This design was run with modified .lib files in place of the original ASAP7 PDK's. Gate delays, capacitances and power were changed (see the excerpt below), so these are not the results of the original ASAP7. The PDK's .lef, .gds and wire RC files are unchanged.

$ cat src/rtl/instr_fetch_unit.sv
// -----------------------------------------------------------------------------
// instr_fetch_unit
//
// Fetch stage of the single-cycle core. It holds the PC and fetches one
// instruction word per execute step from instruction memory over a
// request/ready handshake. It then presents the word to the main decoder and
// computes the next PC from the decoder's Branch/Jump flags and the ALU Zero
// flag. A watchdog flags an instruction memory that never answers.
//
// Ports
//   CLK          clock, all state updates on the rising edge
//   RST          synchronous, active-high reset
//   imem_req     fetch request (high while in FETCH)
//   imem_addr    fetch address, always equal to pc
//   imem_ready   memory returned data on imem_rdata this cycle
//   imem_rdata   instruction word from memory
//   instr        latched instruction word for the decoder
//   instr_valid  instr is valid and being executed (high while in EXEC)
//   exec_done    datapath finished the current instruction; commit next PC
//   Branch       branch flag from the main decoder
//   Jump         jump flag from the main decoder
//   Zero         ALU zero flag
//   pc           current PC
//   fault        watchdog tripped; sticky until reset
// -----------------------------------------------------------------------------
module instr_fetch_unit #(
   parameter logic [31:0] RESET_PC = 32'h0000_0000,
   parameter int          TIMEOUT  = 16,
   parameter int          CNT_W    = 8
) (
   input  logic        CLK,
   input  logic        RST,
   output logic        imem_req,
   output logic [31:0] imem_addr,
   input  logic        imem_ready,
   input  logic [31:0] imem_rdata,
   output logic [31:0] instr,
   output logic        instr_valid,
   input  logic        exec_done,
   input  logic        Branch,
   input  logic        Jump,
   input  logic        Zero,
   output logic [31:0] pc,
   output logic        fault
);

   typedef enum logic [1:0] {
      ST_IDLE  = 2'd0,
      ST_FETCH = 2'd1,
      ST_EXEC  = 2'd2,
      ST_FAULT = 2'd3
   } state_t;

   // A zero TIMEOUT disables the watchdog entirely; the counter then stays at 0.
   localparam bit               WD_EN    = (TIMEOUT != 0);
   localparam logic [CNT_W-1:0] CNT_LAST = CNT_W'(WD_EN ? TIMEOUT - 1 : 0);

   state_t            state;
   logic [CNT_W-1:0]  wd_cnt;
   logic [31:0]       next_pc;

   // Next-PC selection. Jump wins over a taken branch; all sums wrap mod 2^32.
   function automatic logic [31:0] calc_next_pc(input logic [31:0] cur_pc,
                                                input logic [31:0] cur_instr,
                                                input logic        br,
                                                input logic        jmp,
                                                input logic        zf);
      logic        [31:0] pc4;
      logic signed [31:0] br_off;
      pc4    = cur_pc + 32'd4;
      br_off = {{14{cur_instr[15]}}, cur_instr[15:0], 2'b00};
      if (jmp)
         calc_next_pc = {pc4[31:28], cur_instr[25:0], 2'b00};
      else if (br && zf)
         calc_next_pc = pc4 + $unsigned(br_off);
      else
         calc_next_pc = pc4;
   endfunction

   assign next_pc = calc_next_pc(pc, instr, Branch, Jump, Zero);

   // Handshake-facing outputs are decoded from registered state only, so no
   // input reaches an output combinationally.
   assign imem_req    = (state == ST_FETCH);
   assign instr_valid = (state == ST_EXEC);
   assign imem_addr   = pc;

   always_ff @(posedge CLK) begin
      if (RST) begin
         state  <= ST_IDLE;
         pc     <= RESET_PC;
         instr  <= 32'h0000_0000;
         fault  <= 1'b0;
         wd_cnt <= '0;
      end else begin
         case (state)
            ST_IDLE: begin
               state <= ST_FETCH;
            end
            ST_FETCH: begin
               if (imem_ready) begin
                  instr  <= imem_rdata;
                  wd_cnt <= '0;
                  state  <= ST_EXEC;
               end else if (WD_EN) begin
                  wd_cnt <= wd_cnt + 1'b1;
                  // Counter holds the number of unanswered cycles already seen,
                  // so reaching TIMEOUT-1 here means this is cycle TIMEOUT.
                  if (wd_cnt == CNT_LAST) begin
                     state <= ST_FAULT;
                     fault <= 1'b1;
                  end
               end
            end
            ST_EXEC: begin
               if (exec_done) begin
                  pc    <= next_pc;
                  state <= ST_FETCH;
               end
            end
            ST_FAULT: begin
               state <= ST_FAULT;
            end
            default: begin
               state <= ST_IDLE;
            end
         endcase
      end
   end

endmodule

$ cat config.mk
export PLATFORM = asap7
export DESIGN_NAME = instr_fetch_unit
export DESIGN_NICKNAME = d
export VERILOG_FILES = /design/src/rtl/instr_fetch_unit.sv
export SDC_FILE = /design/constraint.sdc
export NUM_CORES = 1
export LEC_CHECK = 0
export BC_NLDM_LIB_FILES = /design/modified/asap7sc7p5t_AO_RVT_FF_nldm_211120.lib /design/modified/asap7sc7p5t_INVBUF_RVT_FF_nldm_220122.lib /design/modified/asap7sc7p5t_OA_RVT_FF_nldm_211120.lib /design/modified/asap7sc7p5t_SIMPLE_RVT_FF_nldm_211120.lib /design/modified/asap7sc7p5t_SEQ_RVT_FF_nldm_220123.lib
export BUFFER_PORTS_ARGS = -buffer_cell BUFx2_ASAP7_75t_R
export CAP_MARGIN = 20
export CORE_MARGIN = 1
export CORE_UTILIZATION = 55
export CORNER = BC
export CTS_CLUSTER_DIAMETER = 50
export DETAILED_ROUTE_END_ITERATION = 10
export GPL_TIMING_DRIVEN = 1
export HOLD_SLACK_MARGIN = 15.0
export PLACE_DENSITY = 0.79
export SLEW_MARGIN = 10
export SYNTH_ARGS = -nofsm -noshare
export SYNTH_HDL_FRONTEND = slang
export SYNTH_SLANG_ARGS = --single-unit
$ cat constraint.sdc
# times in ps, capacitances in fF
create_clock -name CLK -period 770 [get_ports CLK]
set_clock_uncertainty 15 [all_clocks]
set_input_delay 154 -clock CLK [delete_from_list [all_inputs] [get_ports CLK]]
set_output_delay 154 -clock CLK [all_outputs]
set_load 1 [all_outputs]
$ cat asap7_excerpts/config.mk
# From asap7/config.mk (excerpt)
# A value set with ?= is a default, which the design's own settings replace.
export DONT_USE_CELLS          = *x1p*_ASAP7* *xp*_ASAP7*
export DONT_USE_CELLS          += SDF* ICG*
export PLACE_DENSITY ?= 0.60
export MIN_ROUTING_LAYER       ?= M2
export MIN_CLK_ROUTING_LAYER   ?= M4
export MAX_ROUTING_LAYER       ?= M7
$ cat asap7_excerpts/tech.lef
# From asap7/lef/asap7_tech_1x_201209.lef (excerpt)
LAYER M2
  TYPE ROUTING ;
  DIRECTION HORIZONTAL ;
  WIDTH 0.018 ;
  PITCH 0.045 0.036 ;
END M2
LAYER M3
  TYPE ROUTING ;
  DIRECTION VERTICAL ;
  PITCH 0.036 ;
  WIDTH 0.018 ;
END M3
LAYER M4
  TYPE ROUTING ;
  DIRECTION HORIZONTAL ;
  PITCH 0.048 ;
  WIDTH 0.024 ;
END M4
LAYER M5
  TYPE ROUTING ;
  DIRECTION VERTICAL ;
  PITCH 0.048 ;
  WIDTH 0.024 ;
END M5
LAYER M6
  TYPE ROUTING ;
  DIRECTION HORIZONTAL ;
  PITCH 0.064 ;
  WIDTH 0.032 ;
END M6
LAYER M7
  TYPE ROUTING ;
  DIRECTION VERTICAL ;
  PITCH 0.064 ;
  WIDTH 0.032 ;
  TYPE ROUTING ;
  DIRECTION VERTICAL ;
END M7
# From asap7/lef/asap7sc7p5t_28_R_1x_220121a.lef (excerpt)
SITE asap7sc7p5t
  CLASS CORE ;
  SIZE 0.054 BY 0.270 ;
END asap7sc7p5t
$ cat asap7_excerpts/setRC.tcl
# From asap7/setRC.tcl (excerpt)
# Resistance in kohm and capacitance in fF, per um of wire. Final timing uses extracted values instead.
set_layer_rc -layer M2 -resistance 4.62311E-02 -capacitance 1.84542E-01
set_layer_rc -layer M3 -resistance 3.63251E-02 -capacitance 1.53955E-01
set_layer_rc -layer M4 -resistance 2.03083E-02 -capacitance 1.89434E-01
set_layer_rc -layer M5 -resistance 1.93005E-02 -capacitance 1.71593E-01
set_layer_rc -layer M6 -resistance 1.18619E-02 -capacitance 1.76146E-01
set_layer_rc -layer M7 -resistance 1.25311E-02 -capacitance 1.47030E-01
set_wire_rc -signal -resistance 3.23151E-02 -capacitance 1.73323E-01
set_wire_rc -clock -resistance 5.13971E-02 -capacitance 1.44549E-01
$ cat asap7_excerpts/modified/cells.lib
/* modified .lib (not the original values) */
/* An excerpt, not the whole library; the values are the modified ones that the flow read. Cells:
   for some kinds of gate, the type with the most total area after synthesis of run 1. It also
   covers part of the worst setup path after layout of run 1. Some of that path's arcs have their
   delay table, with only the index points near the path's slews and loads. Where several tables fit
   an arc's edges, the slowest sets its delay; tables that set no delay on this path are left out.
   The other tables are samples, cut to their first index points. Units and nominal conditions, the
   same in each file, are given once. Everything else is left out. */
/* /design/modified/asap7sc7p5t_AO_RVT_FF_nldm_211120.lib (modified) */
library (asap7sc7p5t_AO_RVT_FF_nldm_211120) {
  delay_model : table_lookup;
  capacitive_load_unit (1,ff);
  leakage_power_unit : "1pW";
  time_unit : "1ps";
  voltage_unit : "1V";
  input_threshold_pct_fall : 50;
  input_threshold_pct_rise : 50;
  nom_voltage : 0.77;
  output_threshold_pct_fall : 50;
  output_threshold_pct_rise : 50;
  slew_lower_threshold_pct_fall : 10;
  slew_lower_threshold_pct_rise : 10;
  slew_upper_threshold_pct_fall : 90;
  slew_upper_threshold_pct_rise : 90;
  lu_table_template (delay_template_7x7_x1) {
    variable_1 : input_net_transition;
    variable_2 : total_output_net_capacitance;
  }
  cell (AO21x1_ASAP7_75t_R) {
    area : 0.08748;
    leakage_power () {
      value : 191.915;
    }
    pin (Y) {
      direction : output;
      function : "(A1 * A2) + (B)";
    }
    pin (A1) {
      direction : input;
      capacitance : 0.613808;
    }
    pin (A2) {
      direction : input;
      capacitance : 0.627831;
    }
    pin (B) {
      direction : input;
      capacitance : 0.628118;
    }
  }
  cell (AO22x1_ASAP7_75t_R) {
    area : 0.13122;
    pin (Y) {
      direction : output;
      function : "(A1 * A2) + (B1 * B2)";
      timing () {
        related_pin : "A2";
        timing_sense : positive_unate;
        timing_type : combinational;
        when : "(A1 * !B1 * B2)";
        cell_fall (delay_template_7x7_x1) {
          index_1 ("10, 20");
          index_2 ("0.72, 1.44, 2.88");
          values ( \
            "20.0866, 22.6038, 26.9002", \
            "22.4537, 24.965, 29.2461" \
          );
        }
      }
    }
    pin (A1) {
      direction : input;
      capacitance : 0.41097;
    }
    pin (A2) {
      direction : input;
      capacitance : 0.446582;
    }
    pin (B1) {
      direction : input;
      capacitance : 0.435091;
    }
    pin (B2) {
      direction : input;
      capacitance : 0.461468;
    }
  }
}
/* /design/modified/asap7sc7p5t_INVBUF_RVT_FF_nldm_220122.lib (modified) */
library (asap7sc7p5t_INVBUF_RVT_FF_nldm_211120) {
  lu_table_template (delay_template_7x7_x1) {
    variable_1 : input_net_transition;
    variable_2 : total_output_net_capacitance;
  }
  cell (BUFx2_ASAP7_75t_R) {
    area : 0.0729;
    leakage_power () {
      value : 217.447;
    }
    pin (Y) {
      direction : output;
      function : "A";
      timing () {
        related_pin : "A";
        timing_sense : positive_unate;
        timing_type : combinational;
        cell_rise (delay_template_7x7_x1) {
          index_1 ("5, 10");
          index_2 ("1.44, 2.88");
          values ( \
            "17.4529, 20.5983", \
            "19.55, 22.6874" \
          );
        }
      }
    }
    pin (A) {
      direction : input;
      capacitance : 0.54819;
    }
  }
  cell (INVx1_ASAP7_75t_R) {
    area : 0.04374;
    leakage_power () {
      value : 84.1498;
    }
    pin (Y) {
      direction : output;
      function : "!A";
      timing () {
        related_pin : "A";
        timing_sense : negative_unate;
        timing_type : combinational;
        cell_fall (delay_template_7x7_x1) {
          index_1 ("40, 80");
          index_2 ("1.44, 2.88, 5.76");
          values ( \
            "19.5251, 28.0414, 40.8749", \
            "24.7875, 36.0315, 53.4403" \
          );
        }
      }
    }
    pin (A) {
      direction : input;
      capacitance : 0.943528;
    }
  }
}
/* /design/modified/asap7sc7p5t_OA_RVT_FF_nldm_211120.lib (modified) */
library (asap7sc7p5t_OA_RVT_FF_nldm_211120) {
  lu_table_template (delay_template_7x7_x1) {
    variable_1 : input_net_transition;
    variable_2 : total_output_net_capacitance;
  }
  cell (OA211x2_ASAP7_75t_R) {
    area : 0.11664;
    leakage_power () {
      value : 260.392;
    }
    pin (Y) {
      direction : output;
      function : "(A1 * B * C) + (A2 * B * C)";
    }
    pin (A1) {
      direction : input;
      capacitance : 0.589871;
    }
    pin (A2) {
      direction : input;
      capacitance : 0.621757;
    }
    pin (B) {
      direction : input;
      capacitance : 0.476349;
    }
    pin (C) {
      direction : input;
      capacitance : 0.487514;
    }
  }
  cell (OA31x2_ASAP7_75t_R) {
    area : 0.2187;
    pin (Y) {
      direction : output;
      function : "(A1 * B1) + (A2 * B1) + (A3 * B1)";
      timing () {
        related_pin : "A2";
        timing_sense : positive_unate;
        timing_type : combinational;
        cell_fall (delay_template_7x7_x1) {
          index_1 ("10, 20, 40");
          index_2 ("1.44, 2.88, 5.76");
          values ( \
            "28.3211, 32.2801, 38.847", \
            "31.6653, 35.6429, 42.1945", \
            "36.6289, 40.7567, 47.5475" \
          );
        }
      }
    }
    pin (A1) {
      direction : input;
      capacitance : 1.06478;
    }
    pin (A2) {
      direction : input;
      capacitance : 1.06947;
    }
    pin (A3) {
      direction : input;
      capacitance : 1.26297;
    }
    pin (B1) {
      direction : input;
      capacitance : 0.606219;
    }
  }
}
/* /design/modified/asap7sc7p5t_SIMPLE_RVT_FF_nldm_211120.lib (modified) */
library (asap7sc7p5t_SIMPLE_RVT_FF_nldm_250407) {
  lu_table_template (delay_template_7x7) {
    variable_1 : input_net_transition;
    variable_2 : total_output_net_capacitance;
  }
  power_lut_template (power_template_7x7) {
    variable_1 : input_transition_time;
    variable_2 : total_output_net_capacitance;
  }
  cell (AND3x1_ASAP7_75t_R) {
    area : 0.08748;
    cell_leakage_power : 83.1822;
    leakage_power () {
      value : 83.1822;
    }
    pin (Y) {
      direction : output;
      function : "(A * B * C)";
      timing () {
        related_pin : "A";
        timing_sense : positive_unate;
        timing_type : combinational;
        cell_rise (delay_template_7x7) {
          index_1 ("5, 10");
          index_2 ("0.72, 1.44");
          values ( \
            "15.393, 17.8948", \
            "16.6202, 19.108" \
          );
        }
      }
    }
    pin (A) {
      direction : input;
      capacitance : 0.692521;
    }
    pin (B) {
      direction : input;
      capacitance : 0.649194;
    }
    pin (C) {
      direction : input;
      capacitance : 0.684142;
    }
  }
  cell (FAx1_ASAP7_75t_R) {
    area : 0.20412;
    cell_leakage_power : 245.777;
    leakage_power () {
      value : 245.777;
    }
    pin (CON) {
      direction : output;
      function : "(!A * !B) + (!A * !CI) + (!B * !CI)";
      timing () {
        related_pin : "B";
        timing_sense : negative_unate;
        timing_type : combinational;
        when : "(!A * CI)";
        cell_rise (delay_template_7x7) {
          index_1 ("10, 20, 40, 80");
          index_2 ("2.88, 5.76");
          values ( \
            "28.2981, 43.3844", \
            "31.3617, 46.5335", \
            "37.731, 52.9564", \
            "48.7385, 65.9676" \
          );
        }
      }
    }
    pin (SN) {
      direction : output;
      function : "(A * B * !CI) + (A * !B * CI) + (!A * B * CI) + (!A * !B * !CI)";
    }
    pin (A) {
      direction : input;
      capacitance : 2.00241;
    }
    pin (B) {
      direction : input;
      capacitance : 2.19714;
    }
    pin (CI) {
      direction : input;
      capacitance : 1.61826;
    }
  }
  cell (NAND2x1_ASAP7_75t_R) {
    area : 0.08748;
    cell_leakage_power : 167.222;
    leakage_power () {
      value : 167.222;
    }
    pin (Y) {
      direction : output;
      function : "(!A) + (!B)";
      timing () {
        related_pin : "A";
        timing_sense : negative_unate;
        timing_type : combinational;
        cell_rise (delay_template_7x7) {
          index_1 ("5, 10, 20");
          index_2 ("0.72, 1.44, 2.88");
          values ( \
            "12.1753, 15.3188, 21.4294", \
            "14.7485, 17.9109, 24.0631", \
            "19.3021, 23.0647, 29.4595" \
          );
        }
      }
      internal_power () {
        related_pin : "B";
        rise_power (power_template_7x7) {
          index_1 ("5, 10");
          index_2 ("0.72, 1.44");
          values ( \
            "0.170935, 0.186887", \
            "0.155903, 0.169743" \
          );
        }
      }
    }
    pin (A) {
      direction : input;
      capacitance : 1.02503;
    }
    pin (B) {
      direction : input;
      capacitance : 1.02652;
    }
  }
  cell (NOR2x1_ASAP7_75t_R) {
    area : 0.08748;
    cell_leakage_power : 115.6;
    leakage_power () {
      value : 115.6;
    }
    pin (Y) {
      direction : output;
      function : "(!A * !B)";
      timing () {
        related_pin : "A";
        timing_sense : negative_unate;
        timing_type : combinational;
        cell_rise (delay_template_7x7) {
          index_1 ("5, 10, 20");
          index_2 ("0.72, 1.44, 2.88");
          values ( \
            "7.00172, 8.95111, 12.7639", \
            "8.25938, 10.271, 14.1028", \
            "9.87965, 12.278, 16.5358" \
          );
        }
      }
    }
    pin (A) {
      direction : input;
      capacitance : 1.12212;
    }
    pin (B) {
      direction : input;
      capacitance : 1.13732;
    }
  }
  cell (OR3x1_ASAP7_75t_R) {
    area : 0.08748;
    cell_leakage_power : 164.543;
    leakage_power () {
      value : 164.543;
    }
    pin (Y) {
      direction : output;
      function : "(A) + (B) + (C)";
      timing () {
        related_pin : "A";
        timing_sense : positive_unate;
        timing_type : combinational;
        cell_rise (delay_template_7x7) {
          index_1 ("5, 10, 20");
          index_2 ("0.72, 1.44, 2.88");
          values ( \
            "9.3864, 11.3421, 15.0079", \
            "10.7087, 12.6669, 16.3396", \
            "12.5148, 14.5012, 18.2242" \
          );
        }
      }
    }
    pin (A) {
      direction : input;
      capacitance : 0.601399;
    }
    pin (B) {
      direction : input;
      capacitance : 0.564132;
    }
    pin (C) {
      direction : input;
      capacitance : 0.594567;
    }
  }
  cell (TIELOx1_ASAP7_75t_R) {
    area : 0.04374;
    cell_leakage_power : 2.99402;
    leakage_power () {
      value : 2.99402;
    }
    pin (L) {
      direction : output;
      function : "0";
    }
  }
  cell (XNOR2x2_ASAP7_75t_R) {
    area : 0.16038;
    cell_leakage_power : 273.226;
    leakage_power () {
      value : 273.226;
    }
    pin (Y) {
      direction : output;
      function : "(A * B) + (!A * !B)";
      timing () {
        related_pin : "A";
        timing_sense : negative_unate;
        timing_type : combinational;
        when : "!B";
        cell_fall (delay_template_7x7) {
          index_1 ("40, 80, 160");
          index_2 ("1.44, 2.88, 5.76");
          values ( \
            "53.1921, 57.5283, 64.6922", \
            "60.7138, 65.0408, 72.2262", \
            "70.6864, 75.0299, 82.2128" \
          );
        }
      }
      internal_power () {
        related_pin : "B";
        rise_power (power_template_7x7) {
          index_1 ("5, 10");
          index_2 ("1.44, 2.88, 5.76");
          values ( \
            "0.832819, 0.845962, 0.857116", \
            "0.824863, 0.83722, 0.849056" \
          );
        }
      }
    }
    pin (A) {
      direction : input;
      capacitance : 1.49349;
    }
    pin (B) {
      direction : input;
      capacitance : 1.39979;
    }
  }
}
/* /design/modified/asap7sc7p5t_SEQ_RVT_FF_nldm_220123.lib (modified) */
library (asap7sc7p5t_SEQ_RVT_FF_nldm_220123) {
  lu_table_template (delay_template_7x7) {
    variable_1 : input_net_transition;
    variable_2 : total_output_net_capacitance;
  }
  power_lut_template (passive_power_template_7x1) {
    variable_1 : input_transition_time;
  }
  cell (DFFHQNx1_ASAP7_75t_R) {
    area : 0.2916;
    leakage_power () {
      value : 242.624;
    }
    pin (QN) {
      direction : output;
      function : "IQN";
      timing () {
        related_pin : "CLK";
        timing_sense : non_unate;
        timing_type : rising_edge;
        cell_rise (delay_template_7x7) {
          index_1 ("20, 40");
          index_2 ("11.52, 23.04, 46.08");
          values ( \
            "83.9426, 119.516, 190.063", \
            "88.2818, 123.86, 194.395" \
          );
        }
      }
    }
    pin (CLK) {
      direction : input;
      capacitance : 0.553331;
      internal_power () {
        when : "(!D * !QN)";
        fall_power (passive_power_template_7x1) {
          index_1 ("5, 10, 20");
          values ( \
            "0.576651, 0.571996, 0.567854" \
          );
        }
      }
    }
    pin (D) {
      direction : input;
      capacitance : 0.658631;
    }
    ff (IQN,IQNN) {
      clocked_on : "CLK";
      next_state : "!D";
    }
  }
}
(results with the modified .lib)
* Word level (Yosys, flattened, before mapping)
Cells that the tools add are included.
** Cells by class
- Add/subtract/negate cells :: 3
- Equal/unequal tests :: 6
- Mux-type cells :: 7
- Bitwise operators :: 1
- Reductions and logical operators :: 6
** Operators with widths (number)
- $mux 32 :: 2
- $add 32x3->32 const B :: 1
- $add 32x32->32 :: 1
- $add 8x1->8 const B :: 1
- $eq 8x4->1 const B :: 1
- $mux 8 :: 1
- $pmux 2 s4 :: 1
- $mux 2 :: 3
- $reduce_and 2->1 :: 3
- $eq 2x2->1 const B :: 2
- $ne 3x1->1 const B :: 1
- $reduce_and 3->1 :: 1
- $eq 2x1->1 const B :: 1
- $logic_not 2->1 :: 1
- $ne 2x1->1 const B :: 1
- $logic_and 1x1->1 :: 1
- $not 1->1 :: 1
** Storage, ports and cells
- Flip-flop bits (word level) :: 75
- Input bits :: 39
- Output and inout port bits :: 99
- Word-level logic and storage cells :: 28

* Logic depth before layout (Yosys ltp)
Gate-level depths: netlist of run 1.
- Depth in word-level cells :: 4
- Depth in mapped cells :: 16
- Depth with buffers taken out :: 16

* Least setup slack after synthesis of run 1
Ideal clock, no wire load.
- Path type :: reg-to-reg
- From :: register pc[2] (netlist: imem_addr[2])
- To :: register pc[24] (netlist: imem_addr[24])
- Data arrival time :: 578.3 ps
- Required time :: 739.9 ps
- Path slack :: 161.6 ps
- Stages on the path, launching flop included :: 16
- Clock period less this slack :: 608.4 ps
- Cells stage by stage :: DFFHQNx1 -> BUFx2 -> XNOR2x2 -> FAx1 -> INVx1 -> OA21x2 -> AO221x1 -> AO22x1 -> OA31x2 -> OA211x2 -> OA31x2 -> OA31x2 -> OA211x2 -> OA21x2 -> XOR2x2 -> OAI22x1
** On the way
- Longest elaborated chain between the ends :: 4
** RTL lines
- start: declaration :: line 43 : output logic [31:0] pc,
- start signal: assignment :: line 117 : pc <= next_pc;
- $add 32x3->32 (*) :: line 70 : pc4 = cur_pc + 32'd4;
- $add 32x32->32 :: line 75 : calc_next_pc = pc4 + $unsigned(br_off);
- $mux 32 (*) :: line 74 : else if (br && zf)
- $mux 32 (*) :: line 72 : if (jmp)
Mark *: on every way between the ends. The rest lies on a longest branch, timed or not.
A chain may end at the register's enable or synchronous reset.

* Worst setup path in the final report of run 1
Ends and elaborated chain as after synthesis.

* Use of the excerpt's cells after synthesis of run 1
** Cells by type
- DFFHQNx1 :: number 73, area 21.287 um2
- XNOR2x2 :: number 51, area 8.179 um2
- NAND2x1 :: number 84, area 7.348 um2
- OA211x2 :: number 63, area 7.348 um2
- AO21x1 :: number 76, area 6.648 um2
- BUFx2 :: number 88, area 6.415 um2
- OR3x1 :: number 57, area 4.986 um2
- INVx1 :: number 99, area 4.330 um2
- AND3x1 :: number 43, area 3.762 um2
- NOR2x1 :: number 34, area 2.974 um2
- AO22x1 :: number 11, area 1.443 um2
- OA31x2 :: number 6, area 1.312 um2
- FAx1 :: number 2, area 0.408 um2
- TIELOx1 :: number 1, area 0.044 um2
- types not in the excerpt (37) :: number 278, area 33.097 um2
- all cells :: number 966, area 109.583 um2

* Worst setup path after layout of run 1, arc by arc
Extracted parasitics: loads include the wires, and delays are computed at the effective capacitance, not at the whole load.
** Start of the path
- Path type :: reg-to-reg
- Clock arrival at the launching flip-flop :: 68.9 ps
** Arc by arc
- DFFHQNx1 :: timing arc CLK to QN, transitions rise to rise, wire delay to the input 0.0 ps, input slew 28.2 ps, fanout 12, load 11.72 fF, arc delay 85.8 ps, arrival at the output 154.7 ps
- XNOR2x2 :: timing arc A to Y, transitions rise to fall, wire delay to the input 0.8 ps, input slew 91.8 ps, fanout 2, load 3.39 fF, arc delay 67.7 ps, arrival at the output 223.2 ps
- FAx1 :: timing arc B to CON, transitions fall to rise, wire delay to the input 0.1 ps, input slew 25.5 ps, fanout 2, load 3.42 fF, arc delay 35.9 ps, arrival at the output 259.2 ps
- INVx1 :: timing arc A to Y, transitions rise to fall, wire delay to the input 0.2 ps, input slew 58.1 ps, fanout 6, load 4.61 fF, arc delay 40.4 ps, arrival at the output 299.9 ps
- OA21x2 :: timing arc A1 to Y, transitions fall to fall, wire delay to the input 0.3 ps, input slew 55.3 ps, fanout 1, load 0.75 fF, arc delay 38.5 ps, arrival at the output 338.6 ps
- AO221x1 :: timing arc C to Y, transitions fall to fall, wire delay to the input 0.1 ps, input slew 11.6 ps, fanout 2, load 1.98 fF, arc delay 28.4 ps, arrival at the output 367.1 ps
- AO22x1 :: timing arc A2 to Y, transitions fall to fall, wire delay to the input 0.1 ps, input slew 17.5 ps, fanout 1, load 1.11 fF, arc delay 23.2 ps, arrival at the output 390.5 ps
- OA31x2 :: timing arc A2 to Y, transitions fall to fall, wire delay to the input 0.1 ps, input slew 12.1 ps, fanout 3, load 2.70 fF, arc delay 32.3 ps, arrival at the output 422.8 ps
- OA211x2 :: timing arc A2 to Y, transitions fall to fall, wire delay to the input 0.4 ps, input slew 20.6 ps, fanout 2, load 1.92 fF, arc delay 43.5 ps, arrival at the output 466.7 ps
- OA31x2 :: timing arc A2 to Y, transitions fall to fall, wire delay to the input 0.1 ps, input slew 19.5 ps, fanout 4, load 4.85 fF, arc delay 39.8 ps, arrival at the output 506.6 ps
- OA31x2 :: timing arc A3 to Y, transitions fall to fall, wire delay to the input 0.5 ps, input slew 30.6 ps, fanout 3, load 3.51 fF, arc delay 40.9 ps, arrival at the output 547.9 ps
- OA211x2 :: timing arc A1 to Y, transitions fall to fall, wire delay to the input 0.2 ps, input slew 23.9 ps, fanout 1, load 0.80 fF, arc delay 39.4 ps, arrival at the output 587.5 ps
- OA21x2 :: timing arc A2 to Y, transitions fall to fall, wire delay to the input 0.1 ps, input slew 15.4 ps, fanout 1, load 1.53 fF, arc delay 31.5 ps, arrival at the output 619.0 ps
- XOR2x2 :: timing arc B to Y, transitions fall to rise, wire delay to the input 0.1 ps, input slew 13.2 ps, fanout 1, load 1.57 fF, arc delay 44.9 ps, arrival at the output 664.0 ps
- OAI22x1 :: timing arc A2 to Y, transitions rise to fall, wire delay to the input 0.1 ps, input slew 17.5 ps, fanout 1, load 0.73 fF, arc delay 15.5 ps, arrival at the output 679.6 ps
** At the end point
- Data arrival time :: 679.7 ps
- Required time :: 817.8 ps
- Path slack :: 138.1 ps

(results with the modified .lib)
==> results of run 1 <==
[tightest hold or removal path: cells and delay by family (launching register included)]
kind | cells | cell delay, ps
flip-flops | 1 | 53
AND/OR/NAND/NOR | 1 | 14
AO/OA/AOI/OAI | 1 | 7
[area by class of cell]
class	count	area share
timing repair buffer	137	0.0880
tap	102	0.0256
sequential	73	0.183
inverter	99	0.0375
tie	4	0.00151
clock buffer	12	0.0144
multi-input combinational	687	0.647
clock inverter	4	0.00276
[power by group through the flow]
stage	Sequential, W	Combinational, W	Clock [W]
final	0.000134	0.0000854	0.0000952
after global placement	0.000138	0.0000841	0
after CTS	0.000134	0.0000850	0.0000960
after global routing	0.000135	0.0000894	0.000101
after detailed placement	0.000138	0.0000847	0
after floorplan	0.000130	0.0000776	0
[per-stage QoR]
step	util	cell area, sq um
after floorplan	-	110
after global placement	0.589	114
after detailed placement	0.589	114
after CTS	0.599	116
after global routing	0.601	116
final	0.601	116
[registers in the layout, indices dropped and copies added (netlist names)]
register   cells
wd_cnt         8
instr         32
imem_addr     30
fault          1
state          2
[layer usage]
metal  up-vias  GRT usage
M3         660      0.229
M4         106     0.0322
M2        4804      0.266
M5           0     0.0316
M1        3424          -
M6           0          0
M7           -          0
[worst paths after layout]
check	start	to	slack, ps	depth (start not counted)
min	wd_cnt[4]	wd_cnt[5]	43	2
max reg2reg	imem_addr[2]	imem_addr[24]	138	14
max	imem_addr[2]	imem_addr[24]	138	14
min reg2reg	wd_cnt[4]	wd_cnt[5]	43	2
[placed cells by master, fill, tap and decap left out, drive strengths merged, types with 11 or more instances in the layout]
master / n
OR2: 24
DFFHQN: 73
AND2: 39
AND3: 44
OA21: 44
OR3: 58
OA211: 63
OR4: 18
AO22: 11
INV: 103
NAND2: 85
NOR2: 34
AOI21: 17
AO221: 16
XNOR2: 56
OAI21: 14
BUF: 149
AO21: 76
[cells by family after synthesis]
kind of cell,after synthesis,share of synthesized area
AND/OR/NAND/NOR,340,0.292
buffers and inverters,205,0.120
XOR/XNOR,63,0.0929
other,1,0.000399
adder cells (fa/ha/maj),5,0.00732
flip-flops,73,0.194
AO/OA/AOI/OAI,279,0.294
==> run summary, run 1 <==
unrepaired setup endpoints after global routing = false
P&R area growth vs syn = 5.99%
Worst Setup End Kind = register
post-synthesis sequential area ratio = 0.194
Post-synth top flop = DFFHQNx1
Seq. cell area = 21.3 sq um
clk slew on worst S/H paths = 28 ps
Sw Ratio = 0.408
M2 Wirelength = 931 microns
Pleak = 169 nW
Synthesis Warnings = 1
Setup Crit Path Kind = register to register
cell with the most instances after synthesis = INVx1
fillers = 1091
CTS sink cnt = 73
Finished Layout Cells = 1118
# setup viols final = 0
Synth Register Bits = 73
Num CTS Buffers = 9
Die Ht = 16.1 microns
placed insts = 1101
post-cts repair resize count = 0
Die ar. = 260 sq um
Max Cap Violations = 0
multi-input logic area = 75.1 sq um
slowest CP cell = DFFHQNx1
CP top delay family = compound AO/OA/AOI/OAI gates
Mapped Cells = 966
Yosys cell types = 51
CTS root buf = BUFx4
syn_area_per_cell = 0.113 sq um
Setup Buffers After CTS = 0
area leader, netlist = DFFHQNx1
total power = 0.000315 W
die width = 16.1 microns
antenna viol nets, final = 0
largest cells by area after synthesis = DFFHQNx1, XNOR2x2, NAND2x1
vias in the first global route = 7955
sequential power share = 0.426
NetSw = 0.000128 W
final number of max-transition violations = 0
IO Count = 138
Logic pwr share = 0.271
min-delay worst type = register to register
WL M4 = 324 microns
Initial DRC Count = 218
final worst slack = 138 ps
Worst setup SP type = register
period utilization = 0.821
crit path buf inv count = 1
Final Wtd Congestion = 0.572
Final HPWL DP = 1.87 mm
top sig layer = M5
first-pass GRT wire length = 3.92 mm
Vias = 8994
GRT overflow = 0
measured slew at the worst slew-check pin = 225 ps
pwr dens = 2710 nW/um^2
top cell type's share of synthesized area = 0.194
cell internal pwr = 0.000186 W
largest net degree at the start of global routing = 67
cell with the most instances on the worst path = OA31x2
CP max FO = 12
fmax = 1580 MHz
Worst slew margin = 0.296
cell area after synthesis = 110 sq um
Final Hold Fails = 0
crit path DAT = 680 ps
final net count = 1052
detailed-router iteration count before antenna repair = 4
wire per inst = 2.29 microns
CP Cell Sequence = XNOR2x2, FAx1, INVx1, OA21x2, AO221x1, AO22x1, OA31x2, OA211x2, OA31x2, OA31x2, OA211x2, OA21x2, XOR2x2, OAI22x1
final WL = 2.56 mm
setup_tns = 0 ps
PortBufs = 133
Clock Power Share = 0.303
status = finished, final reports clean
Clk Latency, worst-skew pair = 70 ps
Total Routing Usage GR = 0.115
core area = 193 sq um
Cell Rows = 51
hold slack = 43.4 ps
dpl ws = 140 ps
htree depth = 3
number of hold buffers added after cts = 0
Initial Util = 0.567
worst vdd ir = 0.935 mV
ant diodes = 0
share of layout cells above drive strength 1 = 0.403
residual DRC count = 0
synth cell count leaders = INVx1, BUFx2, NAND2x1
CP required = 818 ps
M3 wire len = 1.21 mm
ys async rst share = 0
max incr delay on CP = 86 ps
crit path time final = 632 ps
clk buf depth = 2
CTS tree = built
DR vias/cell = 8.04
(Power assumes the default switching activity.)
==> inputs of run 2 (changes only) <==
Settings changed: ABC_AREA set to 1.
Clock period 770 ps to 590 ps, I/O delays scaled along.
(results with the modified .lib)
==> run summary, run 2 <==
status = finished, final reports clean
Num CTS Buffers = 9
Mapped Cells = 946
period utilization = 0.787
number of hold buffers added after cts = 0
min-delay worst type = register to register
syn_area_per_cell = 0.111 sq um
post-cts repair resize count = 0
Cell Rows = 50
share of layout cells above drive strength 1 = 0.389
final WL = 2.43 mm
Worst Setup End Kind = register
max reg flops = 32
GR Util M4 = 0.0321
Final Hold Fails = 0
M3 Use GR = 0.246
die width = 15.8 microns
post-synthesis adder-cell area fraction = 0.0114
residual DRC count = 0
htree depth = 3
Total Routing Usage GR = 0.120
Yosys cell types = 47
clk slew on worst S/H paths = 25 ps
worst vdd ir = 1.20 mV
vias in the first global route = 7767
Synth Register Bits = 73
ant diodes = 0
compound-cell area share of the yosys netlist = 0.322
PortBufs = 133
Post-synth top flop = DFFHQNx1
GRT overflow = 0
synth cell count leaders = NOR2x1, INVx1, AOI21x1
first-pass GRT wire length = 3.82 mm
main combinational cell family by area after synthesis = simple AND/OR/NAND/NOR gates
global route hottest layer = M2
# setup viols final = 0
unrepaired setup endpoints after global routing = false
Setup Buffers After CTS = 0
reg2reg setup slack = 126 ps
Synthesis Warnings = 1
CTS sink cnt = 73
post-synthesis sequential area ratio = 0.203
commonest cells after routing, fill and taps aside = BUFx2, NOR2x1, INVx1
antenna viol nets, final = 0
pwr dens = 3320 nW/um^2
crit path DAT = 502 ps
Pleak = 165 nW
total power = 0.000378 W
P&R area growth vs syn = 8.61%
Final HPWL DP = 1.96 mm
M2 usage = 0.274
ys async rst share = 0
largest net degree at the start of global routing = 33
setup_tns = 0 ps
Worst slew margin = 0.494
Die Ht = 15.8 microns
largest cells by area after synthesis = DFFHQNx1, AOI21x1, NOR2x1
Clk Latency, worst-skew pair = 68 ps
detailed-router iteration count before antenna repair = 4
Simple-Gate Fraction of Synth Area = 0.334
Initial DRC Count = 187
Worst setup SP type = register
Die ar. = 250 sq um
placed cell area = 112 sq um
DR vias/cell = 7.30
measured slew at the worst slew-check pin = 162 ps
wire per inst = 2.15 microns
Final Wtd Congestion = 0.593
commonest non-fill, non-tap cell in the layout = BUFx2
area leader, netlist = DFFHQNx1
cell with the most instances after synthesis = NOR2x1
final net count = 1068
CP required = 628 ps
Vias = 8252
cell area after synthesis = 105 sq um
Max Cap Violations = 0
core area = 186 sq um
CTS tree = built
Biggest register = instr
crit path time final = 464 ps
XOR/XNOR share of the synthesized area = 0.0216
clk buf depth = 2
CP max FO = 7
fmax = 2150 MHz
Initial Util = 0.564
final number of max-transition violations = 0
CTS root buf = BUFx4
IO Count = 138
top cell type's share of synthesized area = 0.203
post-route cell area = 114 sq um
Setup Crit Path Kind = register to register
-- run 2: where the power goes --
part	internal, W	switching [W]
sequential	0.000156	0.00000806
combinational	0.0000362	0.0000705
clock	0.0000318	0.0000754
total	0.000224	0.000154
-- run 2: worst max-delay path: stages (launching register included) --
cell      delay (ps)
DFFHQNx1          83
XNOR2x2           67
FAx1              42
FAx1              27
INVx1             31
NAND2x1           20
AOI21x1           18
AOI21x1           15
OAI21x1           32
NAND2x1           28
AOI21x1           15
NOR2x1            13
OR2x2             17
AO21x1            16
AOI21x1           10
-- run 2: final cells by class --
type | instances | area [sq um]
multi-input combinational | 684 | 72.2
sequential | 73 | 21.3
fill | 1072 | 72.1
tie | 4 | 0.175
timing repair buffer | 140 | 10.4
tap | 100 | 2.92
clock inverter | 4 | 0.277
inverter | 115 | 5.23
clock buffer | 11 | 1.36
-- run 2: cells by family (layout without fill, tap and decap cells) --
kind of cell    after synthesis  after routing
flops                        73             73
xor+xnor                     14             14
other cells                   1              4
simple gates                351            351
buf+inv                     188            270
fa+ha+maj                     8              8
compound gates              311            311
-- run 2: metal layers --
layer,wire length (microns),vias up
M6,0,0
M3,1190,561
M7,0,-
M1,-,3246
M4,267,88
M5,88,0
M2,887,4357
-- run 2: worst paths after layout --
check,start,endpoint,depth (start not counted)
max,imem_addr[2],imem_addr[29],14
min,imem_addr[26],imem_addr[26],2
max reg2reg,imem_addr[2],imem_addr[29],14
min reg2reg,imem_addr[26],imem_addr[26],2
-- run 2: per-stage QoR --
step	std cells	setup WS [ps]	hold WS [ps]	utilization
2_1_floorplan	949	169	36.8	-
3_3_place_gp	1116	142	38.9	0.603
3_5_place_dp	1116	134	38.4	0.603
4_1_cts	1131	126	39.5	0.612
5_1_grt	1131	108	40.8	0.612
6_report	1131	126	40.1	0.612
